## config.mk

```make
export PLATFORM = asap7
export DESIGN_NAME = half_adder
export DESIGN_NICKNAME = d
export VERILOG_FILES = /design/src/rtl/half_adder.sv
export SDC_FILE = /design/constraint.sdc
export NUM_CORES = 1
export LEC_CHECK = 0
export BUFFER_PORTS_ARGS = -buffer_cell BUFx4_ASAP7_75t_R
export CAP_MARGIN = 20
export CORE_MARGIN = 2
export CORE_UTILIZATION = 56
export CORNER = TC
export CTS_CLUSTER_SIZE = 14
export DETAILED_ROUTE_END_ITERATION = 16
export GPL_TIMING_DRIVEN = 1
export PLACE_DENSITY = 0.88
export SYNTH_ARGS = -nofsm -noshare
export SYNTH_HDL_FRONTEND = slang
export SYNTH_SLANG_ARGS = --single-unit
export TNS_END_PERCENT = 20
```

## constraint.sdc

```tcl
# times in ps, capacitances in fF
create_clock -name clk -period 430 [get_ports clk]
set_input_delay 86 -clock clk [delete_from_list [all_inputs] [get_ports clk]]
set_output_delay 86 -clock clk [all_outputs]
set_load 10 [all_outputs]
```

## src/rtl/half_adder.sv

```systemverilog
// half_adder: registered array of WIDTH independent one-bit half adders.
// Each captured operand pair yields sum = a ^ b and carry = a & b, plus
// two summary flags derived from the same operands, one cycle later.
module half_adder #(
  parameter int WIDTH = 32
) (
  input  logic             clk,
  input  logic             rst_n,
  input  logic             in_valid,
  input  logic [WIDTH-1:0] a,
  input  logic [WIDTH-1:0] b,
  output logic             out_valid,
  output logic [WIDTH-1:0] sum,
  output logic [WIDTH-1:0] carry,
  output logic             carry_any,
  output logic             sum_all_ones
);

  // High when at least one bit position generates a carry.
  function automatic logic any_set(input logic [WIDTH-1:0] v);
    any_set = |v;
  endfunction

  // High when every bit position of the vector is 1.
  function automatic logic all_set(input logic [WIDTH-1:0] v);
    all_set = &v;
  endfunction

  logic [WIDTH-1:0] sum_d, sum_q;
  logic [WIDTH-1:0] carry_d, carry_q;
  logic             carry_any_d, carry_any_q;
  logic             sum_all_ones_d, sum_all_ones_q;
  logic             out_valid_d, out_valid_q;

  // Next state: capture a fresh result on in_valid, otherwise hold; the
  // flags are computed from the same a/b as sum/carry so they never lag.
  always_comb begin
    sum_d          = sum_q;
    carry_d        = carry_q;
    carry_any_d    = carry_any_q;
    sum_all_ones_d = sum_all_ones_q;
    out_valid_d    = in_valid;
    if (in_valid) begin
      sum_d          = a ^ b;
      carry_d        = a & b;
      carry_any_d    = any_set(a & b);
      sum_all_ones_d = all_set(a ^ b);
    end
  end

  // Result registers; reset clears everything at once, dropping any
  // result that was captured but not yet consumed.
  always_ff @(posedge clk or negedge rst_n) begin
    if (!rst_n) begin
      sum_q          <= '0;
      carry_q        <= '0;
      carry_any_q    <= 1'b0;
      sum_all_ones_q <= 1'b0;
      out_valid_q    <= 1'b0;
    end else begin
      sum_q          <= sum_d;
      carry_q        <= carry_d;
      carry_any_q    <= carry_any_d;
      sum_all_ones_q <= sum_all_ones_d;
      out_valid_q    <= out_valid_d;
    end
  end

  assign sum          = sum_q;
  assign carry        = carry_q;
  assign carry_any    = carry_any_q;
  assign sum_all_ones = sum_all_ones_q;
  assign out_valid    = out_valid_q;

endmodule

```

-- Yosys cells after proc, flatten, opt, wreduce, memory -nomap -nowiden
Index checks and enable logic that the tools add are counted.
- register bits: 67
- output and inout port bits: 67
- input port bits: 67
- logic and storage cells: 9
- reduce and logical (&&, ||, !) cells: 2
- bitwise logic cells: 2
- operators with widths (cell ; count):
    32-bit bitwise AND ; 1
    32-bit AND reduction ; 1
    32-bit OR reduction ; 1
    32-bit XOR ; 1

-- Depth between registers and ports, before layout
Gate-level depths: netlist of run 1.
- depth after elaboration: 2
- mapped depth: 6
- gate-level depth less buffers: 5

-- Worst setup path after synthesis of run 1
OpenSTA, ideal clock, no wires.
- path kind: input to register
- start: input port a[3]
- end: register sum_all_ones_q (netlist: sum_all_ones)
- path slack: 164.0 ps
- cell stages on the path: 5
- arrival: 239.0 ps
- data required time: 403.1 ps
- setup time: 26.9 ps
- path through: XNOR2x1 -> OR4x1 -> OR5x1 -> OR4x1 -> OAI21x1
- word-level cells in the longest chain between the ends: 2
- ends and longest elaborated chain (element ; RTL line ; source):
    start: declaration ; 10 ; input logic [WIDTH-1:0] a,
    32-bit XOR ; 47 ; sum_all_ones_d = all_set(a ^ b);
    32-bit AND reduction ; 26 ; all_set = &v;
    end signal: assignment ; 64 ; sum_all_ones_q <= sum_all_ones_d;
    end: declaration ; 32 ; logic sum_all_ones_d, sum_all_ones_q;
Every way passes these cells.
A chain may end at the register's enable or synchronous reset.

-- Worst setup path after layout of run 1
- start: register sum_q[26] (netlist: sum[26])
- end: output port sum[26]
- RTL lines (element ; RTL line ; source):
    start: declaration ; 29 ; logic [WIDTH-1:0] sum_d, sum_q;
    start signal: assignment ; 61 ; sum_q <= sum_d;
    end: declaration ; 13 ; output logic [WIDTH-1:0] sum,
No word-level cell between the ends.

==> results by stage, run 1 <==
Final layout:
- The fraction of layout instances using a drive strength above 1 is 37.0%.
- Registers take approximately 25 sq um.
- The finished layout holds 609 standard cells, fillers aside.
- The multi-input combinational cells in the finished layout cover a total of approximately 21 sq um.
- At the end of the flow, the number of nets in the layout was ~610.
- Counting the fill cells in the layout gives 439.
- For this run, the share of the core covered by cells in the final layout is 80.5%.
- Relative to the synthesized area, the layout overhead comes to 38.4%.
- The repair_antennas step left the layout with diodes totalling 0.

Placement:
- Counting tap cells, the placed design contains a total of 595 instances.
- The congestion estimate from routability-driven global placement came to ~0.58.
- The post-DP HPWL is 1020 um.
- The worst setup slack before clock tree synthesis is roughly 130 ps.
- The number of input and output port buffers inserted is 133.

Logic synthesis:
- The share of synthesized area in the top cell type comes to between 50% and 60%.
- Summing every instance area after synthesis gives 50.2 sq um.
- The netlist uses 21 different library cells.
- In the post-synthesis netlist, the biggest area contributors are DFFASRHQNx1, OA21x2, INVx1, AO21x1, NAND2x1.
- Summed over all instances, the cell type with the most area after synthesis is DFFASRHQNx1.
- The synthesis-stage register bit count is 67.
- By count the netlist is led by DFFASRHQNx1, INVx1, AO21x1, NAND2x1, OA21x2.
- The warning count from the yosys run is 1.
- The fraction of registers with async set or reset after synthesis is 100%.
- The dominant synthesized flop cell is DFFASRHQNx1.
- The sequential cell area fraction in the yosys report is 50.6%.
- The synthesized instance count is 340.
- The synthesized area divided by synthesized cell count is 0.148 sq um.

Worst setup path:
- The sort of element at the start of the critical path is a flip-flop.
- Along the worst path, the maximum fanout reaches 2.
- Data on the critical path is required at its endpoint by roughly 340 ps.
- For the worst flop-to-flop path, the logic depth is 2.
- At the worst endpoint, the arrival time is 183 ps.
- The flop-to-flop setup slack is 313 ps.
- The kind of end point of the critical path is a primary output.
- The kind of critical path is reg2out.

Floorplanning:
- The chip width is 13.5 um.
- The height of the die is between 10 and 15 um.
- 134 I/O pins were placed.
- The floorplan has 34 rows.
- The total core area is 86.3 sq um.
- The die covers 181 sq um.
- The starting utilization of the core area is 58.2%.

Routing:
- The detailed router's first-iteration violation count is around 120.
- After detailed routing, the total wire length is roughly 1200 um.
- Summing over every cut layer, the via total after detailed routing is 3828.
- The number of iterations in the first detailed-routing pass is 4.
- After detailed routing, the number of vias per cell comes to ~6.3.
- The detail route stage leaves a number of antenna-violating nets equal to 0.
- In the routed design, unresolved DRC markers number 0.
- After detailed routing, the average wire length per cell comes to 2.05 um.

Power:
- The static leakage power is 49.3 nW.
- The maximum resistive drop on vdd is 2.24 mV.
- The cell area power density is just over 7000 nW/um^2.

GRT:
- The number of global-route vias before repair is 3657.
- The global router's overall resource usage is 8.38%.
- Entering global routing, the biggest net connects 68 pins.
- The global-route wire length before repair is ~1900 um.
- The residual overflow from global routing is 0.

Clock network:
- The root cell of the clock tree is BUFx2.
- The number of clock buffers added by TritonCTS is 9.
- Buffers added to address setup during post-CTS repair amount to 0.
- The cts-stage hold buffer count is 0.
- The CTS tree is done.
- The clock reaches the later pin of the worst-skew pair after 63 ps.
- The clock tree synthesis step divided the H-tree into 3 levels.
- After clock tree synthesis, the clock-pin slew on the worst setup and hold paths is between 30 and 40 ps.
- The worst-case clock buffer depth is 2.
- In this run, post-CTS repair resized a total of 0 instances.
- The tree built by TritonCTS fans out to 67 sinks.

Job:
- The count of maximum capacitance violations is 0.

STA:
- For this run, the top clock speed supported by timing is 3710 MHz.
- The final total negative setup slack is 0 ps.
- The max-slew violation count is 0.
- The worst slew slack as a fraction of its limit is 37.4%.
- The fraction of the cycle the final worst path needs is around 63%.
- Setup repair after global routing left no endpoint under its margin.
- Setup violations remaining at the end of the flow were counted as 0.
- The number of hold violations in the final report is 0.
- Subtracting the final worst setup slack from the clock period gives between 200 and 300 ps.
- At the pin with the least slew margin, the transition time is roughly 200 ps.
- Clock skew on the completed layout was measured at 0 ps.
- The least setup slack across all paths after layout is 161 ps.

Min path:
- The type of the tightest min-delay check is in2async.

Status:
- The run finished with clean final reports.
==> cells by family (layout without fill, tap and decap cells) <==
family,Yosys count,count (layout),synth area share [%]
AOI/OAI and AO/OA,82,82,16.9
buffers and inverters,82,217,8.01
and+or+nand+nor,76,76,13.7
DFF,67,67,50.6
xor gates and xnor gates,32,32,10.7
other,1,67,0.0871
==> final timing paths <==
kind / startpoint / endpoint
setup / recovery: sum[26] / sum[26]
max in group asynchronous: rst_n / carry[14]
hold / removal: rst_n / sum[5]
hold reg to reg: sum_all_ones / sum_all_ones
min in group clk: sum_all_ones / sum_all_ones
setup reg to reg: sum[4] / sum[4]
==> critical path, stage by stage, from the launching register on <==
cell         delay [ps]
DFFASRHQNx1          71
INVx1                14
BUFx4                35
==> final cells by class <==
class                           count  share of cell area, %
Sequential cell                    67                   36.6
Timing Repair Buffer              135                   19.9
Tap cell                           68                   2.85
Inverter                           68                   4.30
Tie cell                           67                   4.22
Multi-Input combinational cell    190                   29.9
Clock buffer                       14                   2.33
==> layout by cell type (no fill, tap or decap), types with 15 or more instances in the layout <==
cell           n
AND3x1        31
AO21x1        32
BUFx4        133
DFFASRHQNx1   67
INVx1         67
NAND2x1       32
OA21x2        32
TIEHIx1       67
XNOR2x1       16
XNOR2x2       15
==> state kept, by name, indices dropped and copies added, names as in the netlist <==
name	count
sum	32
sum_all_ones	1
carry_any	1
out_valid	1
carry	32
==> report_power, final <==
part	internal, W	total [W]	switching (W)
clock	0.0000654	0.000126	0.0000605
combinational	0.0000753	0.000200	0.000124
sequential	0.000164	0.000169	0.00000552
==> layer usage <==
metal / vias to the layer above / GRT usage [%] / wire length, um / part of all wire [%]
M4: 96 / 4.57 / 165 / 13
M7: - / 0 / 0 / 0
M2: 2063 / 16.4 / 408 / 33
M3: 265 / 15.6 / 557 / 45
M1: 1404 / - / - / -
M6: 0 / 0 / 0 / 0
M5: 0 / 4.97 / 118 / 9.4
==> metrics by stage <==
step	instance area (sq um)	total power [W]	hold WS (ps)
floorplan	53.1	0.000307	54.8
global placement	67.9	0.000372	57.3
detailed placement	67.9	0.000374	58.1
CTS	69.5	0.000496	51.7
global route	69.5	0.000508	37.5
finish	69.5	0.000495	36.5
Power figures use the tool's default switching activity.
==> run 2, diff against run 1 <==
Settings changed: CORE_UTILIZATION 56 to 52, PLACE_DENSITY 0.88 to 0.82.
Clock period 430 ps to 269 ps, I/O delays scaled along.
==> run 2 against run 1 <==
Against the previous run: clock skew did not move; clock power rose by 33%; utilization fell by 5.2 points; combinational power rose by 61%; highest routed layer unchanged.
==> results by stage, run 2 (same netlist as run 1, synthesis figures left out) <==
Worst setup path:
- The worst setup path is launched from a flip-flop.
- The total number of cells along the worst setup path is 2 (unchanged).
- Among cell families on the critical path, the largest total delay comes from flip-flops.
- The required time of the critical path is 215 ps (-129 ps).
- The data arrival at the endpoint of the critical path is 182 ps (about the same).
- The signal on the critical path passes through INVx1 > BUFx4.
- The largest individual stage delay along the critical path comes from the cell DFFASRHQNx1.
- The delay of the slowest cell on the worst path came to 70 ps (about the same).
- By startpoint and endpoint, the worst setup path is classified as reg2out.
- The combined buffer and inverter count along the critical path came to 2 (unchanged).
- The highest net fanout along the worst path came to 2 (unchanged).
- The logic depth of the worst register-to-register path is 2 (unchanged).
- The kind of end point of the critical path is a primary output.

Status:
- The run finished with clean final reports.

Clock network:
- The H-tree depth is 3 (unchanged).
- The number of clock sinks seen by CTS is 67 (unchanged).
- The CTS tree is done.
- The clock buffer count from CTS was 9 (unchanged).
- The register clock-pin slew on the reported worst setup and hold paths is 34 ps (about the same).
- The root cell of the clock tree is BUFx2.
- The cts-stage hold buffer count is 0 (unchanged).
- The post-CTS setup-driven buffer insertion count is 0 (unchanged).
- The worst-case clock buffer depth is 2 (unchanged).
- The count of cells resized by post-cts repair was 0 (unchanged).
- The clock latency of the later-clocked register in the worst-skew pair is 62 ps (about the same).

STA:
- The max-slew violation count is 0 (unchanged).
- The slew of the pin with the lowest slew margin is 172 ps (-28.8 ps).
- Setup repair after global routing left no endpoint under its margin.
- The least setup slack across all paths after layout is 32.9 ps (-128 ps).
- The setup skew after layout came to 0 ps (unchanged).
- After layout, the minimum clock period comes to 236 ps.
- The number of hold violations in the final report is 0 (unchanged).
- The worst path uses 87.8% of the clock period.
- The worst slew slack as a fraction of its limit is 46.4% (+9.0 points).
- The worst hold slack is 11.4 ps (-25.1 ps).
- The number of setup violations in the final report was 0 (unchanged).
- The highest achievable clock rate is about 4200 MHz.

Placement:
- The post-DP HPWL is 1030 um (+1.9%).
- The final RePlAce weighted congestion is 0.556 (-4.5%).
- The number of placed instances, taps included is 602 (+1.2%).
- The number of input and output port buffers inserted is 133 (unchanged).
- The worst setup slack before clock tree synthesis is -5.59 ps (-131 ps).

Final layout:
- The area occupied by multi-input gates is 20.7 sq um (unchanged).
- The leading cell type in the layout, fill and taps excluded is BUFx4.
- The filler cell count is 481 (+9.6%).
- The top cell types in the final layout, fill and taps aside, are BUFx4, INVx1, DFFASRHQNx1, TIEHIx1.
- The final antenna diode count is 0 (unchanged).
- The fraction of layout instances using a drive strength above 1 is 37.8% (+0.81 points).
- The flip-flop and latch area is 25.4 sq um (unchanged).
- The number of nets in the final layout is 610 (+0.83%).
- Relative to the synthesized area, the layout overhead comes to 38.7%.
- The number of cells in the finished layout apart from fillers is 618 (+1.5%).

GRT:
- The residual overflow from global routing is 0 (unchanged).
- The global-route wire length before repair was 1960 um (+1.3%).
- The pin count of the biggest net entering global routing is 71 (+4.4%).
- The number of global-route vias before repair is 3649 (-0.22%).
- The global router's overall resource usage came to 7.97% (-0.41 points).

Floorplanning:
- The total core area came to 92.4 sq um (+7.1%).
- The I/O pin total is 134 (unchanged).
- The starting utilization of the core area is 54.4% (-3.9 points).
- The full die area is 191 sq um (+5.4%).
- The number of standard-cell rows in the floorplan is 35 (+2.9%).
- The height of the die is 13.8 um (+2.7%).
- The chip width is 13.8 um (+2.7%).

Power:
- The maximum resistive drop on vdd is 3.42 mV (+53%).
- The cell area power density is 10900 nW/um^2 (+53%).
- The overall power consumption came to 0.000759 W (+53%).
- The static leakage power came to 49.1 nW (-0.36%).

Routing:
- The antenna violation net count after detailed routing is 0 (unchanged).
- The mean number of vias per cell came to 6.29 (+0.11%).
- The via count is 3889 (+1.6%).
- The final wirelength came to 1290 um (+3.0%).
- The final routed wire length divided by cell count was 2.08 um (+1.5%).
- The detailed router's first-iteration violation count is 134 (+15%).
- The number of iterations in the first detailed-routing pass is 4 (unchanged).
- The number of remaining DRC errors came to 0 (unchanged).

Min path:
- The type of the tightest min-delay check is in2async.

Job:
- The count of maximum capacitance violations came to 0 (unchanged).
[run 2: cell count changes in the layout (fill, tap and decap cells not counted), sizes merged]
cell | previous run | this run
INV | 68 | 72
BUF | 149 | 152
[run 2: stage by stage]
step	cell area [sq um]	TNS [ps]	utilization, %
floorplan	53.1	0	-
global placement	68.4	-5.04	74.0
detailed placement	68.4	-5.59	74.0
CTS	69.6	0	75.4
global route	69.6	0	75.4
finish	69.6	0	75.4
[run 2: worst paths after layout]
path / start / to / slack (ps)
worst max-delay path: sum[26] / sum[26] / 33
min in group clk: a[17] / carry[17] / 26
worst min-delay path: rst_n / sum[5] / 11
worst max register to register: sum[25] / sum[25] / 153
worst min register to register: sum_all_ones / sum_all_ones / 56
max in group asynchronous: rst_n / sum[31] / 206
[run 2: cell type report]
cell class,count,share of cell area [%]
clock inverters,4,0.440
repair buffers,140,20.5
flip-flops and latches,67,36.5
multi-input cells,190,29.8
well taps,70,2.93
clock buffers,12,1.40
tie cells,67,4.21
inverters,68,4.29
[run 2: metal layers]
metal / track usage [%] / wire [um]
M7: 0 / 0
M5: 4.15 / 100
M4: 4.98 / 195
M6: 0 / 0
M3: 14.0 / 555
M2: 16.5 / 435
[run 2: report_power, final]
group,internal [W],switching (W),total (W)
registers,0.000261,0.00000872,0.000270
clock network,0.0000593,0.000107,0.000167
logic,0.000123,0.000199,0.000322
[run 2: worst register-to-register path, delay by kind of cell, from the launching register on]
kind	cells	stage delay, ps
compound gates	1	24
buf+inv	1	16
flops	1	64
==> run 3, diff against run 2 <==
Settings changed: ABC_AREA from default to 1, CORE_ASPECT_RATIO from default to 0.6.
==> run 3 against run 2 <==
Against the previous run: register-to-register slack worse by 9 ps; power is 8.2% higher; critical path depth stayed put; clock skew stayed put; synthesized cell count is 11% higher; non-clock buffer count is 5 lower; worst setup slack better by 1.9 ps; first-iteration DRC count is 10% higher; sequential cell count stayed put; fmax is 0.83% higher; count of clock-buffer cells in the layout is 3 higher.
==> results by stage, run 3 <==
Status:
- The run finished with clean final reports.

Power:
- The maximum resistive drop on vdd is 3.31 mV (-3.2%).
- The static leakage power was 50.3 nW (+2.5%).
- The overall power consumption is 0.000821 W (+8.2%).
- The cell area power density is 11400 nW/um^2 (+4.7%).

Routing:
- The detailed router's first-iteration violation count is 148 (+10%).
- The antenna violation net count after detailed routing is 0 (unchanged).
- The mean number of vias per cell is 6.18 (-1.8%).
- The via count was 3938 (+1.3%).
- The M4 wire length is 224 um (+15%).
- The number of remaining DRC errors came to 0 (unchanged).
- The length of routed M3 wiring is 499 um (-10%).
- The number of iterations in the first detailed-routing pass is 4 (unchanged).
- The total routed wire length on the M2 layer is 464 um (+6.7%).
- The final routed wire length divided by cell count came to 1.97 um (-5.1%).
- The final wirelength was 1260 um (-2.2%).

Min path:
- The type of the tightest min-delay check is in2async.

GRT:
- The pin count of the biggest net entering global routing is 91 (+28%).
- The global-route wire length before repair is 1940 um (-1.1%).
- The global router's overall resource usage was 7.68% (-0.30 points).
- The residual overflow from global routing is 0 (unchanged).
- The number of global-route vias before repair is 3729 (+2.2%).

Logic synthesis:
- The post-synthesis cell area is 52.6 sq um (+4.8%).
- The count of cell types in the netlist came to 19 (-9.5%).
- The commonest cells after synthesis are NOR2x1, DFFASRHQNx1, INVx1, AO21x1, NAND2x1.
- The fraction of registers with async set or reset after synthesis came to 100% (unchanged).
- The most used flip-flop cell after synthesis is DFFASRHQNx1.
- In the post-synthesis netlist, the biggest area contributors are DFFASRHQNx1, NOR2x1, AO21x1, XNOR2x2, INVx1.
- The warning count from the yosys run is 1 (unchanged).
- The synthesized instance count is 378 (+11%).
- The area share of the largest cell type after synthesis was 48.3% (-2.3 points).
- The sequential cell area fraction in the yosys report is 48.3% (-2.3 points).
- The biggest area contributor in the post-synthesis netlist is DFFASRHQNx1.
- The synthesis-stage register bit count is 67 (unchanged).
- The synthesized area divided by synthesized cell count is 0.139 sq um (-5.7%).
- The library cell with the highest instance count after synthesis is NOR2x1.

STA:
- The fraction of the cycle the final worst path needs is 87.1% (-0.72 points).
- The slew of the pin with the lowest slew margin is 178 ps (+6.31 ps).
- The final total negative setup slack is 0 ps (unchanged).
- The max-slew violation count is 0 (unchanged).
- The minimum clock period is 234 ps (-1.95 ps).
- The number of setup violations in the final report is 0 (unchanged).
- The number of hold violations in the final report came to 0 (unchanged).
- The worst hold slack is 12.3 ps (+0.959 ps).
- The highest achievable clock rate came to 4270 MHz (+0.83%).
- Setup repair after global routing left no endpoint under its margin.
- The worst slew slack as a fraction of its limit is 44.4% (-2.0 points).
- The setup skew after layout is 0 ps (unchanged).

Final layout:
- The final antenna diode count is 0 (unchanged).
- The area of all placed cells without fillers is 72.0 sq um (+3.4%).
- The filler cell count is 499 (+3.7%).
- In the layout the commonest cells are BUFx4, NOR2x1, INVx1, DFFASRHQNx1, TIEHIx1.
- The fraction of layout instances using a drive strength above 1 is 32.2% (-5.6 points).
- The number of nets in the final layout is 644 (+5.6%).
- The leading cell type in the layout, fill and taps excluded is BUFx4.
- The area added between synthesis and finish is 36.8%.

Floorplanning:
- The starting utilization of the core area is 53.9% (-0.44 points).
- The number of standard-cell rows in the floorplan is 28 (-20%).
- The full die area came to 200 sq um (+4.8%).
- The total core area is 97.6 sq um (+5.6%).
- The height of the die came to 11.8 um (-15%).
- The I/O pin total is 134 (unchanged).
- The chip width is 17.0 um (+23%).

Clock network:
- The cts-stage hold buffer count is 0 (unchanged).
- The cell sitting at the root of the clock tree is a BUFx4.
- The worst-case clock buffer depth was 2 (unchanged).
- The clock buffer count from CTS is 9 (unchanged).
- The register clock-pin slew on the reported worst setup and hold paths is 21 ps (-13 ps).
- The post-CTS setup-driven buffer insertion count was 0 (unchanged).
- The H-tree depth is 3 (unchanged).
- The number of clock sinks seen by CTS is 67 (unchanged).
- The clock latency of the later-clocked register in the worst-skew pair is 62 ps (about the same).
- The count of cells resized by post-cts repair is 0 (unchanged).
- TritonCTS built the clock tree.

Worst setup path:
- The required time of the critical path is 215 ps (about the same).
- The data arrival at the endpoint of the critical path is 180 ps (-2 ps).
- The launching point of the worst reg2reg path is carry_any.
- The flop-to-flop setup slack is 145 ps (-9 ps).
- The worst setup path is launched from a flip-flop.
- The worst setup path is captured at a primary output.
- In this run the worst setup path begins at sum[31].
- The capture point of the critical path is sum[31].
- The highest net fanout along the worst path is 2 (unchanged).
- The logic depth of the worst register-to-register path came to 3 (+1).
- The endpoint identified for the worst register-to-register timing path is carry_any.
- The delay of the slowest cell on the worst path was 68 ps (-3 ps).
- The critical path is of the reg2out type.
- The signal on the critical path passes through INVx1 > BUFx4.
- The cell at the slowest stage of the critical path is DFFASRHQNx1.

Placement:
- The standard cell area after detailed placement came to 70.1 sq um (+2.5%).
- The post-DP HPWL is 1020 um (-0.97%).
- The final RePlAce weighted congestion is 0.566 (+1.9%).
- The number of input and output port buffers inserted is 133 (unchanged).

Job:
- The count of maximum capacitance violations is 0 (unchanged).
-- run 3: cell count changes after synthesis, sizes merged, moves of 5 or more --
cell,before,now
AND2,0,5
NAND3,0,5
NOR2,0,68
AO21,32,64
AND3,31,12
OR4,7,0
OR5,5,0
XNOR2,31,20
AO22,12,1
XOR2,1,11
OA21,32,0
-- run 3: power by group --
| group | switching (W) | internal, W | leakage [nW] | total [W] |
|---|---|---|---|---|
| combinational | 0.000205 | 0.000121 | 36.7 | 0.000327 |
| sequential | 0.0000121 | 0.000254 | 11.2 | 0.000266 |
| clock | 0.0000968 | 0.000131 | 2.47 | 0.000228 |
-- run 3: metal layers --
metal | track usage [%] | share of wire (%)
M2 | 16.9 | 37
M3 | 12.8 | 40
M4 | 5.76 | 18
M5 | 2.70 | 5.6
M6 | 0 | 0
M7 | 0 | 0
-- run 3: stage by stage --
stage | utilization, % | setup slack (ps) | std cells
after detailed placement | 71.8 | 50.2 | 622
after CTS | 73.8 | 34.2 | 637
after global routing | 73.8 | 26.7 | 637
final | 73.8 | 34.8 | 637
after floorplan | - | 87.4 | 444
after global placement | 71.8 | 53.7 | 622
-- run 3: worst max-delay path: cells and delay by family, from the launching register on --
family / cells / cell delay, ps
DFF: 1 / 68
buffers and inverters: 2 / 50
-- run 3: cell families after synthesis --
family | share of synthesized area (%)
AND/OR/NAND/NOR | 21.7
other | 0.0831
flip-flops | 48.3
XOR/XNOR | 9.45
AO/OA/AOI/OAI | 13.1
buffers and inverters | 7.48
-- run 3: worst min-delay path by stage --
stage                 start         to  slack, ps  depth (start not counted)
CTS                   rst_n    sum[21]         19                          1
global route          rst_n  carry[21]         15                          1
finish                rst_n    sum[18]         12                          1
detailed placement  sum[26]    sum[26]         57                          1
global placement    sum[26]    sum[26]         57                          1
floorplan             rst_n   carry[0]         33                          0
-- run 3: cell type report --
| type | count | area (sq um) | share of cell area, % |
|---|---|---|---|
| clock buffers | 15 | 1.92 | 2.67 |
| repair buffers | 135 | 13.9 | 19.3 |
| inverters | 68 | 3.00 | 4.17 |
| multi-input cells | 229 | 23.2 | 32.3 |
| flip-flops and latches | 67 | 25.4 | 35.3 |
| well taps | 56 | 1.63 | 2.27 |
| tie cells | 67 | 2.93 | 4.07 |
